File: src/rtl/aes_pkg.sv
// Shared types and constants for the AES round sequencer: controller states,
// key-length encodings and the round count that each key length implies.
package aes_pkg;

  typedef enum logic [2:0] {
    IDLE  = 3'd0,
    LOAD  = 3'd1,
    ROUND = 3'd2,
    FINAL = 3'd3,
    HOLD  = 3'd4
  } ctrl_state_t;

  localparam logic [1:0] KEYLEN_128 = 2'b00;
  localparam logic [1:0] KEYLEN_192 = 2'b01;
  localparam logic [1:0] KEYLEN_256 = 2'b10;
  localparam logic [1:0] KEYLEN_BAD = 2'b11;

  localparam logic [3:0] NR_128 = 4'd10;
  localparam logic [3:0] NR_192 = 4'd12;
  localparam logic [3:0] NR_256 = 4'd14;

  function automatic logic [3:0] nr_of(input logic [1:0] key_len);
    case (key_len)
      KEYLEN_128: nr_of = NR_128;
      KEYLEN_192: nr_of = NR_192;
      KEYLEN_256: nr_of = NR_256;
      default:    nr_of = 4'd0;
    endcase
  endfunction

endpackage

File: src/rtl/aes_round_cnt.sv
// Round-key index counter: loadable, steps up or down when enabled, saturates
// at limit (up) or zero (down); term flags that the next step lands on the end.
module aes_round_cnt #(
  parameter int WIDTH = 4
) (
  input  logic             clk,
  input  logic             reset_n,
  input  logic             load,
  input  logic [WIDTH-1:0] load_val,
  input  logic             en,
  input  logic             up,
  input  logic [WIDTH-1:0] limit,
  output logic [WIDTH-1:0] cnt,
  output logic             term
);

  localparam logic [WIDTH-1:0] ONE = WIDTH'(1);

  // Encrypt finishes at limit, decrypt at zero.
  assign term = up ? ((cnt + ONE) == limit) : (cnt == ONE);

  always_ff @(posedge clk or negedge reset_n) begin
    if (!reset_n) begin
      cnt <= '0;
    end else if (load) begin
      cnt <= load_val;
    end else if (en) begin
      if (up) cnt <= (cnt >= limit) ? cnt : cnt + ONE;
      else    cnt <= (cnt == '0)    ? cnt : cnt - ONE;
    end
  end

endmodule

File: src/rtl/aes_round_ctrl.sv
// Sequencer for a one-round-per-cycle AES datapath: accepts a block request,
// walks load/round/final strobes with key-ready stalls, and holds the result.
module aes_round_ctrl
  import aes_pkg::*;
#(
  parameter int W      = 128,
  parameter int RIDX_W = 4
) (
  input  logic              clk,
  input  logic              reset_n,
  input  logic              in_valid,
  output logic              in_ready,
  input  logic [1:0]        in_key_len,
  input  logic              in_dir,
  input  logic              key_ready,
  output logic [RIDX_W-1:0] round_idx,
  output logic              core_dir,
  output logic              core_load,
  output logic              core_round,
  output logic              core_final,
  input  logic [W-1:0]      core_data,
  output logic              out_valid,
  input  logic              out_ready,
  output logic [W-1:0]      out_data,
  output logic              cfg_err,
  output ctrl_state_t       dbg_state
);

  // Handshakes: a transfer happens on a rising edge where valid and ready are
  // both high; valid-side inputs are sampled only on that edge.

  ctrl_state_t       state;
  logic              dir_q;
  logic [RIDX_W-1:0] nr_q;
  logic              accept;
  logic              legal;
  logic              cnt_load;
  logic              cnt_en;
  logic              cnt_term;
  logic [RIDX_W-1:0] nr_in;

  assign accept = in_valid & in_ready;
  assign legal  = (in_key_len != KEYLEN_BAD);
  assign nr_in  = RIDX_W'(nr_of(in_key_len));

  assign cnt_load = accept & legal;
  assign cnt_en   = key_ready & ((state == LOAD) | (state == ROUND));

  aes_round_cnt #(.WIDTH(RIDX_W)) u_cnt (
    .clk      (clk),
    .reset_n  (reset_n),
    .load     (cnt_load),
    .load_val (in_dir ? nr_in : '0),
    .en       (cnt_en),
    .up       (~dir_q),
    .limit    (nr_q),
    .cnt      (round_idx),
    .term     (cnt_term)
  );

  // Strobes follow key_ready combinationally so a missing key never fires one.
  assign core_load  = (state == LOAD)  & key_ready;
  assign core_round = (state == ROUND) & key_ready;
  assign core_final = (state == FINAL) & key_ready;
  assign core_dir   = dir_q;
  assign dbg_state  = state;

  always_ff @(posedge clk or negedge reset_n) begin
    if (!reset_n) begin
      state     <= IDLE;
      dir_q     <= 1'b0;
      nr_q      <= '0;
      in_ready  <= 1'b0;
      out_valid <= 1'b0;
      out_data  <= '0;
      cfg_err   <= 1'b0;
    end else begin
      cfg_err <= 1'b0;
      case (state)
        IDLE: begin
          in_ready <= 1'b1;
          if (accept) begin
            if (!legal) begin
              cfg_err <= 1'b1;
            end else begin
              dir_q    <= in_dir;
              nr_q     <= nr_in;
              in_ready <= 1'b0;
              state    <= LOAD;
            end
          end
        end
        LOAD: begin
          if (key_ready) state <= ROUND;
        end
        ROUND: begin
          if (key_ready && cnt_term) state <= FINAL;
        end
        FINAL: begin
          if (key_ready) begin
            out_data  <= core_data;
            out_valid <= 1'b1;
            state     <= HOLD;
          end
        end
        HOLD: begin
          if (out_ready) begin
            out_valid <= 1'b0;
            in_ready  <= 1'b1;
            state     <= IDLE;
          end
        end
        default: state <= IDLE;
      endcase
    end
  end

endmodule
File: config.mk
export PLATFORM = asap7
export DESIGN_NAME = aes_round_ctrl
export DESIGN_NICKNAME = d
export VERILOG_FILES = /design/src/rtl/aes_pkg.sv /design/src/rtl/aes_round_cnt.sv /design/src/rtl/aes_round_ctrl.sv
export SDC_FILE = /design/constraint.sdc
export NUM_CORES = 1
export LEC_CHECK = 0
export BUFFER_PORTS_ARGS = -buffer_cell BUFx2_ASAP7_75t_R
export CORE_ASPECT_RATIO = 1.5
export CORE_MARGIN = 1.2
export CORE_UTILIZATION = 46
export CORNER = BC
export DETAILED_ROUTE_END_ITERATION = 8
export PLACE_DENSITY = 0.74
export SYNTH_ARGS = -nofsm -noshare
export SYNTH_HDL_FRONTEND = slang
export SYNTH_HIERARCHICAL = 1
export SYNTH_MINIMUM_KEEP_SIZE = 0
export SYNTH_SLANG_ARGS = --single-unit
File: constraint.sdc
# times in ps, capacitances in fF
create_clock -name clk -period 520 [get_ports clk]
set_input_delay 104 -clock clk [delete_from_list [all_inputs] [get_ports clk]]
set_output_delay 104 -clock clk [all_outputs]
set_load 1 [all_outputs]
# Word-level counts from Yosys, hierarchy flattened
# Index checks and enable logic that the tools add are counted.
[totals]
out_inout_bits = 142
wordCells = 72
regBits = 143
in_bits = 136
[op_classes]
order_cmp = 1
n_bitwise = 7
n_reduce_logical = 13
add_sub_neg = 2
mux = 24
n_eq_ne = 17
[ops]
columns = ["cell", "n"]
rows = [
  ["two-way mux 4 bit", 6],
  ["two-way mux 3 bit", 6],
  ["case mux 3 bit (5 select lines)", 1],
  ["!= test 2 bit (second input constant)", 6],
  ["case mux 4 bit (3 select lines)", 1],
  ["AND reduction 3 bit", 3],
  ["two-way mux 1 bit", 8],
  ["bitwise AND 1 bit", 6],
  ["== test 3 x 2 -> 1 bit (second input constant)", 2],
  ["!= test 3 bit (second input constant)", 2],
  ["AND reduction 6 bit", 1],
  ["nonzero test 2 bit", 3],
  ["adder 4 x 1 -> 4 bit (second input constant)", 1],
  ["== test 4 x 1 -> 1 bit (second input constant)", 1],
  ["== test 4 bit", 1],
  [">= comparator 4 bit", 1],
  ["logical NOT 4 bit", 1],
  ["case mux 1 bit (2 select lines)", 2],
  ["AND reduction 2 bit", 2],
  ["subtractor 4 x 1 -> 4 bit (second input constant)", 1],
  ["== test 3 x 1 -> 1 bit (second input constant)", 1],
  ["== test 3 bit (second input constant)", 1],
  ["logical NOT 3 bit", 1],
  ["== test 2 x 1 -> 1 bit (second input constant)", 1],
  ["5 further kinds", 5],
]

# Logic depth before layout (Yosys ltp)
# Gate-level depths: netlist of the first run.
[logic_depth]
depth_word = 6
ltp_mapped = 9
depth_no_buf = 9

# By module
# The synthesis of the first run kept the hierarchy.
[by_module_without_submodules]
columns = ["module", "instances", "area_each_um2", "seq_area_each_um2", "cells_each"]
rows = [
  ["aes_round_ctrl", 1, 96.651, 52.313, 649],
  ["aes_round_cnt", 1, 7.727, 1.516, 69],
]

# Worst setup path after synthesis of the first run
# OpenSTA, ideal clock, no wires.
[synth_path]
kind = "input port to output port"
start = "input port key_ready"
end = "output port core_final"
n_path_buf = 1
required_time_ps = 416.0
arrival_time_ps = 170.4
path_stages = 4
slack_ps = 245.6
cell_sequence = "INVx2 -> OR4x1 -> BUFx6f -> INVx2"
[synth_via]
elab_chain_cells = 1
[synth_rtl]
columns = ["element", "line_no", "rtl"]
rows = [
  ["start, declared", "aes_round_ctrl.sv:15", "input logic key_ready,"],
  ["bitwise AND 1 bit", "aes_round_ctrl.sv:64", "assign core_final = (state == FINAL) & key_ready;"],
  ["end, declared", "aes_round_ctrl.sv:20", "output logic core_final,"],
]
# Every way passes these cells.

# Worst setup path after layout of the first run
[layout_path]
start = "register state[0] (netlist: dbg_state[0])"
end = "output port core_load"
[layout_via]
elab_chain_cells = 2
[layout_rtl]
columns = ["element", "line_no", "rtl"]
rows = [
  ["start, declared", "aes_round_ctrl.sv:32", "ctrl_state_t state;"],
  ["start signal, assigned", "aes_round_ctrl.sv:70", "state <= IDLE;"],
  ["start signal, assigned", "aes_round_ctrl.sv:89", "state <= LOAD;"],
  ["start signal, assigned", "aes_round_ctrl.sv:94", "if (key_ready) state <= ROUND;"],
  ["== test 3 x 1 -> 1 bit", "aes_round_ctrl.sv:62", "assign core_load = (state == LOAD) & key_ready;"],
  ["bitwise AND 1 bit", "aes_round_ctrl.sv:62", ""],
  ["end, declared", "aes_round_ctrl.sv:18", "output logic core_load,"],
]
# Every way passes these cells.

==> metrics.md, run 1 <==
| Metric | Value |
|---|---|
| Worst setup path class | flip-flop to output pin |
| Pwr/cell area | 16100 nW/um^2 |
| Initial Util | 0.473 |
| CP Capture Type | output pin |
| CP Buf/Inv Count | 2 |
| IO buf count | 277 |
| CP required | 416 ps |
| Highest clock rate | 2.85 GHz |
| CP arrival | 247 ps |
| Vias in the first global route | 7826 |
| DR WL/cell | 2.26 um |
| Vias | 8730 |
| Routed wl M3 | 1.29 mm |
| Post-CTS Resized | 0 |
| GRT Util Overall | 0.109 |
| Layout Skew | 4.45 ps |
| P_leak | 0.0595 uW |
| Fin. Hold Viols | 0 |
| # setup viols final | 0 |
| Largest net degree at the start of global routing | 135 |
| Critical-path top delay cell | DFFASRHQNx1 |
| DR vias/cell | 7.07 |
| Post-DP HPWL | 1.86 mm |
| Dpl cells | 1202 |
| Mean Syn Cell Area | 0.145 um^2 |
| Ys async rst share | 1.00 |
| Most frequent cells after synthesis | INVx1 (153), DFFASRHQNx1 (142), AND5x1 (130) |
| Final std cells w/o fill | 1234 |
| Netlist cell types | 31 |
| Initial drt markers | 228 |
| First-pass GRT wire length | 4.23 mm |
| Yosys warns | 33 |
| Top-count cell post-synth | INVx1 |
| Crit path max-delay family | buffers and inverters |
| Die ar. | 306 um^2 |
| Most area-hungry cell type in the Yosys netlist | DFFASRHQNx1 |
| DRT Wirelength | 2.79 mm |
| M4 wire length | 316 um |
| Hold Crit Class | flip-flop to flip-flop |
| Inserted Clock Buffers | 17 |
| Share of cells above drive strength 1 | 0.410 |
| Crit-path max FO | 41 |
| N_diodes | 0 |
| Top FF cell, synth | DFFASRHQNx1 |
| Seq/Total Area, Yosys | 0.516 |
| Max Slew Vio Count | 0 |
| Clock buffer depth | 2 |
| Clock Latency Late Sink | 63 ps |
| H-tree Lvls | 4 |
| Slowest cell delay on critical path | 73 ps |
| IO Count | 278 |
| CTS tree | built |
| Chip Height | 20.8 um |
| Final-stage net count | 1223 |
| DRC | 0 |
| Clk slew on worst S/H paths | 13 ps |
| Yosys reg bits | 142 |
| Post-Syn Instances | 718 |
| CP Cell Sequence | INVx2, AND4x1, BUFx2 |
| Share of the synthesized area in the top cell type | 0.516 |
| Antenna-violating nets left | 0 |
| Core area | 221 um^2 |
| Run status | finished, final reports clean |
| # clock sinks | 142 |
| Max Cap Viol | 0 |
| Post-CTS Setup Inserts | 0 |
| Worst slew pin tran | 268 ps |
| DRT Pass-1 Iters | 5 |
| Post-Syn Area | 104 um^2 |
| Die width | 14.7 um |
| # hold bufs at CTS | 0 |
| CP Launch Type | flip-flop |
| Routability cong. | 0.569 |
| Max transition margin | 0.163 |
| RSZ-0062 raised after global routing | false |
| M2 wire length | 921 um |
| Peak supply drop | 0.00402 V |
| Dominant cells by area after synthesis | DFFASRHQNx1 (52%), AND5x1 (15%), AO21x2 (9.7%) |
| Row cnt | 67 |
| Tcrit/Tclk final | 0.675 |
| Area Overhead vs Synth | 28.6% |
| Sum Neg Setup Slack | 0 ps |
| Overflow after GRT | 0 |
| Final Critical Period | 351 ps |
| Root buf cell | BUFx4 |
cell type report:
cell class | count | area (um^2)
Fill cell | 1264 | 86.6
Sequential cell | 142 | 53.8
Multi-Input combinational cell | 339 | 36.7
Timing Repair Buffer | 284 | 21.0
Inverter | 157 | 7.00
Tie cell | 146 | 6.39
Clock buffer | 22 | 4.53
Tap cell | 134 | 3.91
Clock inverter | 10 | 0.889
worst reg2reg max path, stage delays in order (launching register included):
cell and delay (ps):
DFFASRHQNx1 73, INVx2 63, BUFx3 52, AND5x1 128
AO21x2 14
sequential cells by signal, summed over array words and instances (netlist names):
signal,flops
nr_q,3
dbg_state,3
out_data,128
core_dir,1
cfg_err,1
u_cnt/cnt,4
in_ready,1
out_valid,1
cells by family after synthesis:
| group | after synthesis | share of synthesized area |
|---|---|---|
| flops | 142 | 0.516 |
| simple gates | 178 | 0.188 |
| xor+xnor | 6 | 0.00922 |
| fa+ha+maj | 1 | 0.00126 |
| buf+inv | 234 | 0.132 |
| other cells | 3 | 0.00126 |
| compound gates | 154 | 0.152 |
through the flow:
| stage | cell area (um^2) | total power, uW | hold WS, ps | util | setup slack (ps) |
|---|---|---|---|---|---|
| floorplan | 111 | 1470 | 36.0 | - | 246 |
| global placement | 129 | 1730 | 37.9 | 0.583 | 179 |
| detailed placement | 129 | 1730 | 37.6 | 0.583 | 178 |
| CTS | 134 | 2160 | 38.5 | 0.608 | 166 |
| global route | 134 | 2230 | 39.5 | 0.608 | 154 |
| finish | 134 | 2160 | 38.8 | 0.608 | 169 |
report_power, final:
group	internal [uW]	total, uW	switching [uW]
Combinational	485	986	501
Sequential	651	737	86.0
Clock	257	436	178
Total	1390	2160	765
routing by layer:
| layer | global-route usage | vias up | share of wire |
|---|---|---|---|
| M6 | 0 | 0 | 0 |
| M4 | 0.0394 | 194 | 0.11 |
| M5 | 0.0647 | 0 | 0.093 |
| M2 | 0.230 | 4734 | 0.33 |
| M1 | - | 3128 | - |
| M7 | 0 | - | 0 |
| M3 | 0.205 | 674 | 0.46 |
layout by cell type, fill, tap and decap left out, types with 2 or more instances in the layout:
cell type    netlist  routed
TIELOx1            1       4
DFFASRHQNx1      142     142
NAND2x1            8       8
AO21x1            33      33
AO21x2            99      99
OA211x2            4       4
INVx5              1       4
INVx3              0       2
BUFx6f            16       3
BUFx3              2       5
BUFx2             59     276
AND3x1             9       9
OR4x1              5       4
TIEHIx1            2     142
AND2x2             7       7
INVx4              0       5
AND4x1             4       4
BUFx10             0      16
BUFx12             0       5
INVx2              3       5
XNOR2x2            2       2
OA21x2             8       8
AND5x1           130     130
XOR2x2             4       4
OR3x1              3       3
AOI22x1            5       5
INVx1            153     151
OR5x1              6       6
NOR2x1             6       6
worst paths after layout:
path | from | endpoint | slack (ps) | cells past startpoint
setup / recovery | dbg_state[0]$_DFFE_PN0P_ | core_load | 169 | 3
hold / removal | nr_q[3]$_DFFE_PN0P_ | nr_q[3]$_DFFE_PN0P_ | 39 | 1
setup reg to reg | dbg_state[1]$_DFFE_PN0P_ | out_data[106]$_DFFE_PN0P_ | 173 | 4
hold reg to reg | nr_q[3]$_DFFE_PN0P_ | nr_q[3]$_DFFE_PN0P_ | 39 | 1
max in group asynchronous | reset_n | u_cnt/cnt[1]$_DFFE_PN0P_ | 347 | 2
min in group asynchronous | reset_n | out_data[96]$_DFFE_PN0P_ | 62 | 1
Note: power is estimated with default switching activity, not from simulation.
==> run 2: changes to the inputs <==
Settings changed: ABC_AREA set to 1, PLACE_DENSITY 0.74 to 0.75.
Clock period 520 ps to 351 ps, I/O delays scaled along.
==> metrics.md, run 2 <==
| Metric | Value |
|---|---|
| Fill cells | 1177 |
| # hold bufs at CTS | 0 |
| Max Cap Viol | 0 |
| Post-DP HPWL | 1.79 mm |
| Commonest non-fill, non-tap cells in the layout | BUFx2 (278), INVx1 (152), NOR2x1 (148) |
| Sum Neg Setup Slack | 0 ps |
| Clock buffer depth | 2 |
| CP startpoint | dbg_state[2]$_DFFE_PN0P_ |
| Max transition margin | 0.459 |
| Biggest register | out_data |
| Dominant cells by area after synthesis | DFFASRHQNx1 (53%), NOR2x1 (13%), AO21x1 (12%) |
| Max Slew Vio Count | 0 |
| Post-CTS Resized | 0 |
| Max reg flops | 128 |
| M2 wire length | 685 um |
| DR WL/cell | 1.74 um |
| Most area-hungry cell type in the Yosys netlist | DFFASRHQNx1 |
| CP Cell Sequence | INVx4, NOR2x2, AND3x4, BUFx2 |
| N_diodes | 0 |
| Chip Height | 20.6 um |
| Commonest non-fill, non-tap cell in the layout | BUFx2 |
| Pwr/cell area | 26000 nW/um^2 |
| Die width | 14.5 um |
| Vias in the first global route | 7059 |
| Area Overhead vs Synth | 31.5% |
| Critical-path top delay cell | DFFASRHQNx1 |
| Tcrit/Tclk final | 0.835 |
| Seq/Total Area, Yosys | 0.531 |
| Worst setup path class | flip-flop to output pin |
| M4 wire length | 269 um |
| Largest registers | out_data: 128 flops, u_cnt/cnt: 4 flops |
| P_leak | 0.0606 uW |
| CP Capture Type | output pin |
| # clock sinks | 142 |
| Ys async rst share | 1.00 |
| Top FF cell, synth | DFFASRHQNx1 |
| Inserted Clock Buffers | 17 |
| RSZ-0062 raised after global routing | false |
| GRT Util Overall | 0.0922 |
| First-pass GRT wire length | 3.51 mm |
| DR vias/cell | 5.60 |
| Highest clock rate | 3.41 GHz |
| IO Count | 278 |
| Hold Crit Class | input pin to asynchronous set/reset pin |
| Layout Skew | 2.80 ps |
| Antenna-violating nets left | 0 |
| CP required | 281 ps |
| Post-CTS Setup Inserts | 0 |
| CP Buf/Inv Count | 2 |
| Routed wl M3 | 1.06 mm |
| # setup viols final | 0 |
| Post-Syn Instances | 715 |
| Most frequent cells after synthesis | INVx1 (152), NOR2x1 (148), DFFASRHQNx1 (142) |
| CTS tree | built |
| Share of cells above drive strength 1 | 0.312 |
| Clk slew on worst S/H paths | 12 ps |
| Slowest cell delay on critical path | 61 ps |
| CP arrival | 223 ps |
| Run status | finished, final reports clean |
| Initial Util | 0.473 |
| Row cnt | 66 |
| DRT Wirelength | 2.22 mm |
| Clock Latency Late Sink | 61 ps |
| Post-Syn Area | 101 um^2 |
| Share of the synthesized area in the top cell type | 0.531 |
| Die ar. | 299 um^2 |
| Yosys reg bits | 142 |
| CP Launch Type | flip-flop |
| Mean Syn Cell Area | 0.142 um^2 |
| Yosys warns | 33 |
| Root buf cell | BUFx4 |
| Routability cong. | 0.554 |
| DRC | 0 |
| Fin. Hold Viols | 0 |
| Initial drt markers | 228 |
| Netlist cell types | 33 |
| Final-stage net count | 1266 |
| Top-count cell post-synth | INVx1 |
| Core area | 215 um^2 |
| Peak supply drop | 0.00619 V |
| Largest net degree at the start of global routing | 67 |
| Crit-path max FO | 37 |
| Crit path max-delay family | flip-flops |
| Worst slack, placed | 119 ps |
| Overflow after GRT | 0 |
| Final worst setup slack | 57.9 ps |
| FF-to-FF Start | dbg_state[2]$_DFFE_PN0P_ |
| H-tree Lvls | 4 |
| DRT Pass-1 Iters | 4 |
| IO buf count | 277 |
| Worst slew pin tran | 173 ps |
| Final Critical Period | 293 ps |
| Vias | 7136 |
## run 2: changes by cell type in the layout (fill, tap and decap cells not counted), moves of 15 or more
cell / delta
NOR2x1: +142
AO21x2: -99
AO21x1: +101
AND5x1: -130
NAND2x1: +15
AOI21x1: +15
## run 2: layer usage
layer,part of all wire,GRT usage,up-vias
M1,-,-,2817
M2,0.31,0.170,3654
M3,0.48,0.183,472
M4,0.12,0.0471,181
M5,0.092,0.0552,6
M6,0,0,6
M7,0,0,-
## run 2: final cells by class
type	count	area [um^2]	area share
well taps	132	3.85	0.0288
inverters	161	7.36	0.0552
clock buffers	26	5.09	0.0381
multi-input cells	374	35.1	0.263
tie cells	146	6.39	0.0478
repair buffers	288	21.4	0.160
flip-flops and latches	142	53.8	0.403
clock inverters	5	0.467	0.00350
## run 2: logic make-up (layout without fill, tap and decap cells)
logic type / after synthesis / after routing / share of synthesized area
and+or+nand+nor: 203 / 203 / 0.184
buffers and inverters: 196 / 480 / 0.124
AOI/OAI and AO/OA: 164 / 164 / 0.149
DFF: 142 / 142 / 0.531
xor gates and xnor gates: 7 / 7 / 0.0115
other: 3 / 146 / 0.00129
## run 2: final timing paths
| check | slack (ps) | end | cells after the start |
|---|---|---|---|
| max | 58 | core_final | 4 |
| min reg2reg | 38 | nr_q[3]$_DFFE_PN0P_ | 1 |
| min | 16 | out_data[23]$_DFFE_PN0P_ | 1 |
| min in group clk | 19 | out_data[18]$_DFFE_PN0P_ | 2 |
| max in group asynchronous | 226 | out_data[104]$_DFFE_PN0P_ | 2 |
| max reg2reg | 100 | out_data[91]$_DFFE_PN0P_ | 6 |
## run 2: worst register-to-register path, stage by stage (launching register included)
cell	delay, ps
DFFASRHQNx1	61
INVx4	14
NOR2x2	11
AND3x4	38
BUFx6f	51
NOR2x1	46
AO21x1	14
## run 2: where the power goes
group          total (uW)  switching [uW]  internal, uW
Clock                 655             243           412
Sequential           1310             260          1050
Combinational        1500             706           798
Total                3470            1210          2260
## run 2: through the flow
stage | utilization | std cells | total power [uW] | hold slack, ps | area [um^2]
floorplan | - | 858 | 2400 | 36.0 | 108
global placement | 0.596 | 1243 | 2820 | 37.5 | 128
detailed placement | 0.596 | 1243 | 2840 | 37.4 | 128
CTS | 0.622 | 1274 | 3500 | 17.8 | 133
global route | 0.622 | 1274 | 3610 | 16.0 | 133
finish | 0.622 | 1274 | 3470 | 15.8 | 133
==> run 3: changes to the inputs <==
Clock period 351 ps to 305 ps, I/O delays scaled along.
==> metrics.md, run 3 (synthesis gave the netlist of run 2 again) <==
| Metric | Value |
|---|---|
| CP Cell Sequence | INVx4, NOR2x2, AND3x4, BUFx2 |
| Overflow after GRT | 0 |
| Core area | 215 um^2 |
| Root buf cell | BUFx4 |
| DR WL/cell | 1.75 um |
| Max reg flops | 128 |
| Area Overhead vs Synth | 31.2% |
| Max transition margin | 0.164 |
| Final Critical Period | 276 ps |
| Final-stage net count | 1267 |
| Die ar. | 299 um^2 |
| FF-to-FF Start | u_cnt/cnt[1]$_DFFE_PN0P_ |
| Inserted Clock Buffers | 17 |
| Worst slew pin tran | 267 ps |
| Antenna-violating nets left | 0 |
| Post-CTS Resized | 0 |
| First-pass GRT wire length | 3.51 mm |
| M2 wire length | 705 um |
| Max Cap Viol | 0 |
| # setup viols final | 0 |
| N_diodes | 0 |
| M4 wire length | 242 um |
| Clock Latency Late Sink | 62 ps |
| Largest registers | out_data: 128 flops, u_cnt/cnt: 4 flops |
| Commonest non-fill, non-tap cells in the layout | BUFx2 (280), INVx1 (152), NOR2x1 (148) |
| Tcrit/Tclk final | 0.905 |
| CP required | 244 ps |
| Hold Crit Start | core_data[80] |
| Initial drt markers | 196 |
| Routability cong. | 0.562 |
| P_leak | 0.0601 uW |
| Fin. Hold Viols | 0 |
| # clock sinks | 142 |
| Chip Height | 20.6 um |
| CTS tree | built |
| Largest net degree at the start of global routing | 82 |
| Die width | 14.5 um |
| Layout Skew | 3.94 ps |
| GRT Util Overall | 0.0918 |
| Int Power | 2560 uW |
| CP startpoint | dbg_state[2]$_DFFE_PN0P_ |
| CP Capture Type | output pin |
| NetSw | 1400 uW |
| Hold Crit Class | input pin to flip-flop |
| Highest clock rate | 3.62 GHz |
| Initial Util | 0.473 |
| DRC | 0 |
| RSZ-0062 raised after global routing | false |
| DP Area | 128 um^2 |
| Critical-path top delay cell | DFFASRHQNx1 |
| IO Count | 278 |
| CP arrival | 215 ps |
| Row cnt | 66 |
| Cell area after layout | 133 um^2 |
| Combinational group share of total power | 0.441 |
| Power share of the sequential group | 0.380 |
| Vias in the first global route | 7013 |
| Slowest cell delay on critical path | 61 ps |
| Routed wl M3 | 1.08 mm |
| Clk slew on worst S/H paths | 12 ps |
| Clk network pwr share | 0.179 |
| Sum Neg Setup Slack | 0 ps |
| DRT Wirelength | 2.23 mm |
| # hold bufs at CTS | 1 |
| Post-DP HPWL | 1.79 mm |
| Vias | 7165 |
| Max Slew Vio Count | 0 |
| Crit-path max FO | 27 |
| Share of cells above drive strength 1 | 0.313 |
| DRT Pass-1 Iters | 4 |
| CP Launch Type | flip-flop |
| IO buf count | 277 |
| Peak supply drop | 0.00779 V |
| Switching part of the total | 0.353 |
| Pwr/cell area | 29700 nW/um^2 |
| Biggest register | out_data |
| Post-CTS Setup Inserts | 0 |
| H-tree Lvls | 4 |
| Commonest non-fill, non-tap cell in the layout | BUFx2 |
| Clock buffer depth | 2 |
| Worst setup path class | flip-flop to output pin |
| DR vias/cell | 5.62 |
| Run status | finished, final reports clean |
run 3: cell count changes in the layout (fill, tap and decap cells not counted), sizes merged:
cell,previous run,this run
INV,166,168
run 3: path summary, 6_finish.rpt:
| path | to | slack [ps] | cells past startpoint |
|---|---|---|---|
| worst min-delay path | out_data[80]$_DFFE_PN0P_ | 10 | 2 |
| max in group asynchronous | out_data[0]$_DFFE_PN0P_ | 173 | 3 |
| worst min register to register | nr_q[3]$_DFFE_PN0P_ | 39 | 1 |
| min in group asynchronous | out_data[23]$_DFFE_PN0P_ | 12 | 2 |
| worst max register to register | dbg_state[1]$_DFFE_PN0P_ | 67 | 10 |
| worst max-delay path | core_final | 29 | 4 |
run 3: through the flow:
| stage | total power (uW) | hold WS, ps | cells | worst slack, ps | util |
|---|---|---|---|---|---|
| after floorplan | 2760 | 36.0 | 858 | 94.6 | - |
| after global placement | 3250 | 37.1 | 1243 | 75.3 | 0.596 |
| after detailed placement | 3270 | 38.6 | 1243 | 72.1 | 0.596 |
| after CTS | 3980 | 6.18 | 1276 | 27.4 | 0.620 |
| after global routing | 4110 | 5.94 | 1276 | 20.8 | 0.620 |
| final | 3950 | 10.1 | 1276 | 28.9 | 0.620 |
run 3: cell type report:
cell class,count,area (um^2)
Clock buffer,25,4.58
Clock inverter,7,0.598
Fill cell,1163,81.5
Inverter,161,7.36
Multi-Input combinational cell,374,35.1
Sequential cell,142,53.8
Tap cell,132,3.85
Tie cell,146,6.39
Timing Repair Buffer,289,21.4
run 3: worst max-delay path, delay by kind of cell, from the launching register on:
family                 cells  cell delay, ps
buffers and inverters      2              34
DFF                        1              61
and+or+nand+nor            2              48
run 3: power by group through the flow:
stage	registers, uW	clock network [uW]	logic, uW
after floorplan	1470	0	1290
after global placement	1510	0	1740
after detailed placement	1520	0	1750
after CTS	1500	714	1760
after global routing	1530	739	1840
final	1500	706	1740
run 3: per-layer routing:
metal  global-route usage  vias up  share of wire
M7                      0        -              0
M6                      0        6              0
M5                 0.0548        6          0.092
M4                 0.0452      193           0.11
M3                  0.184      458           0.48
M2                  0.168     3684           0.32
M1                      -     2818              -
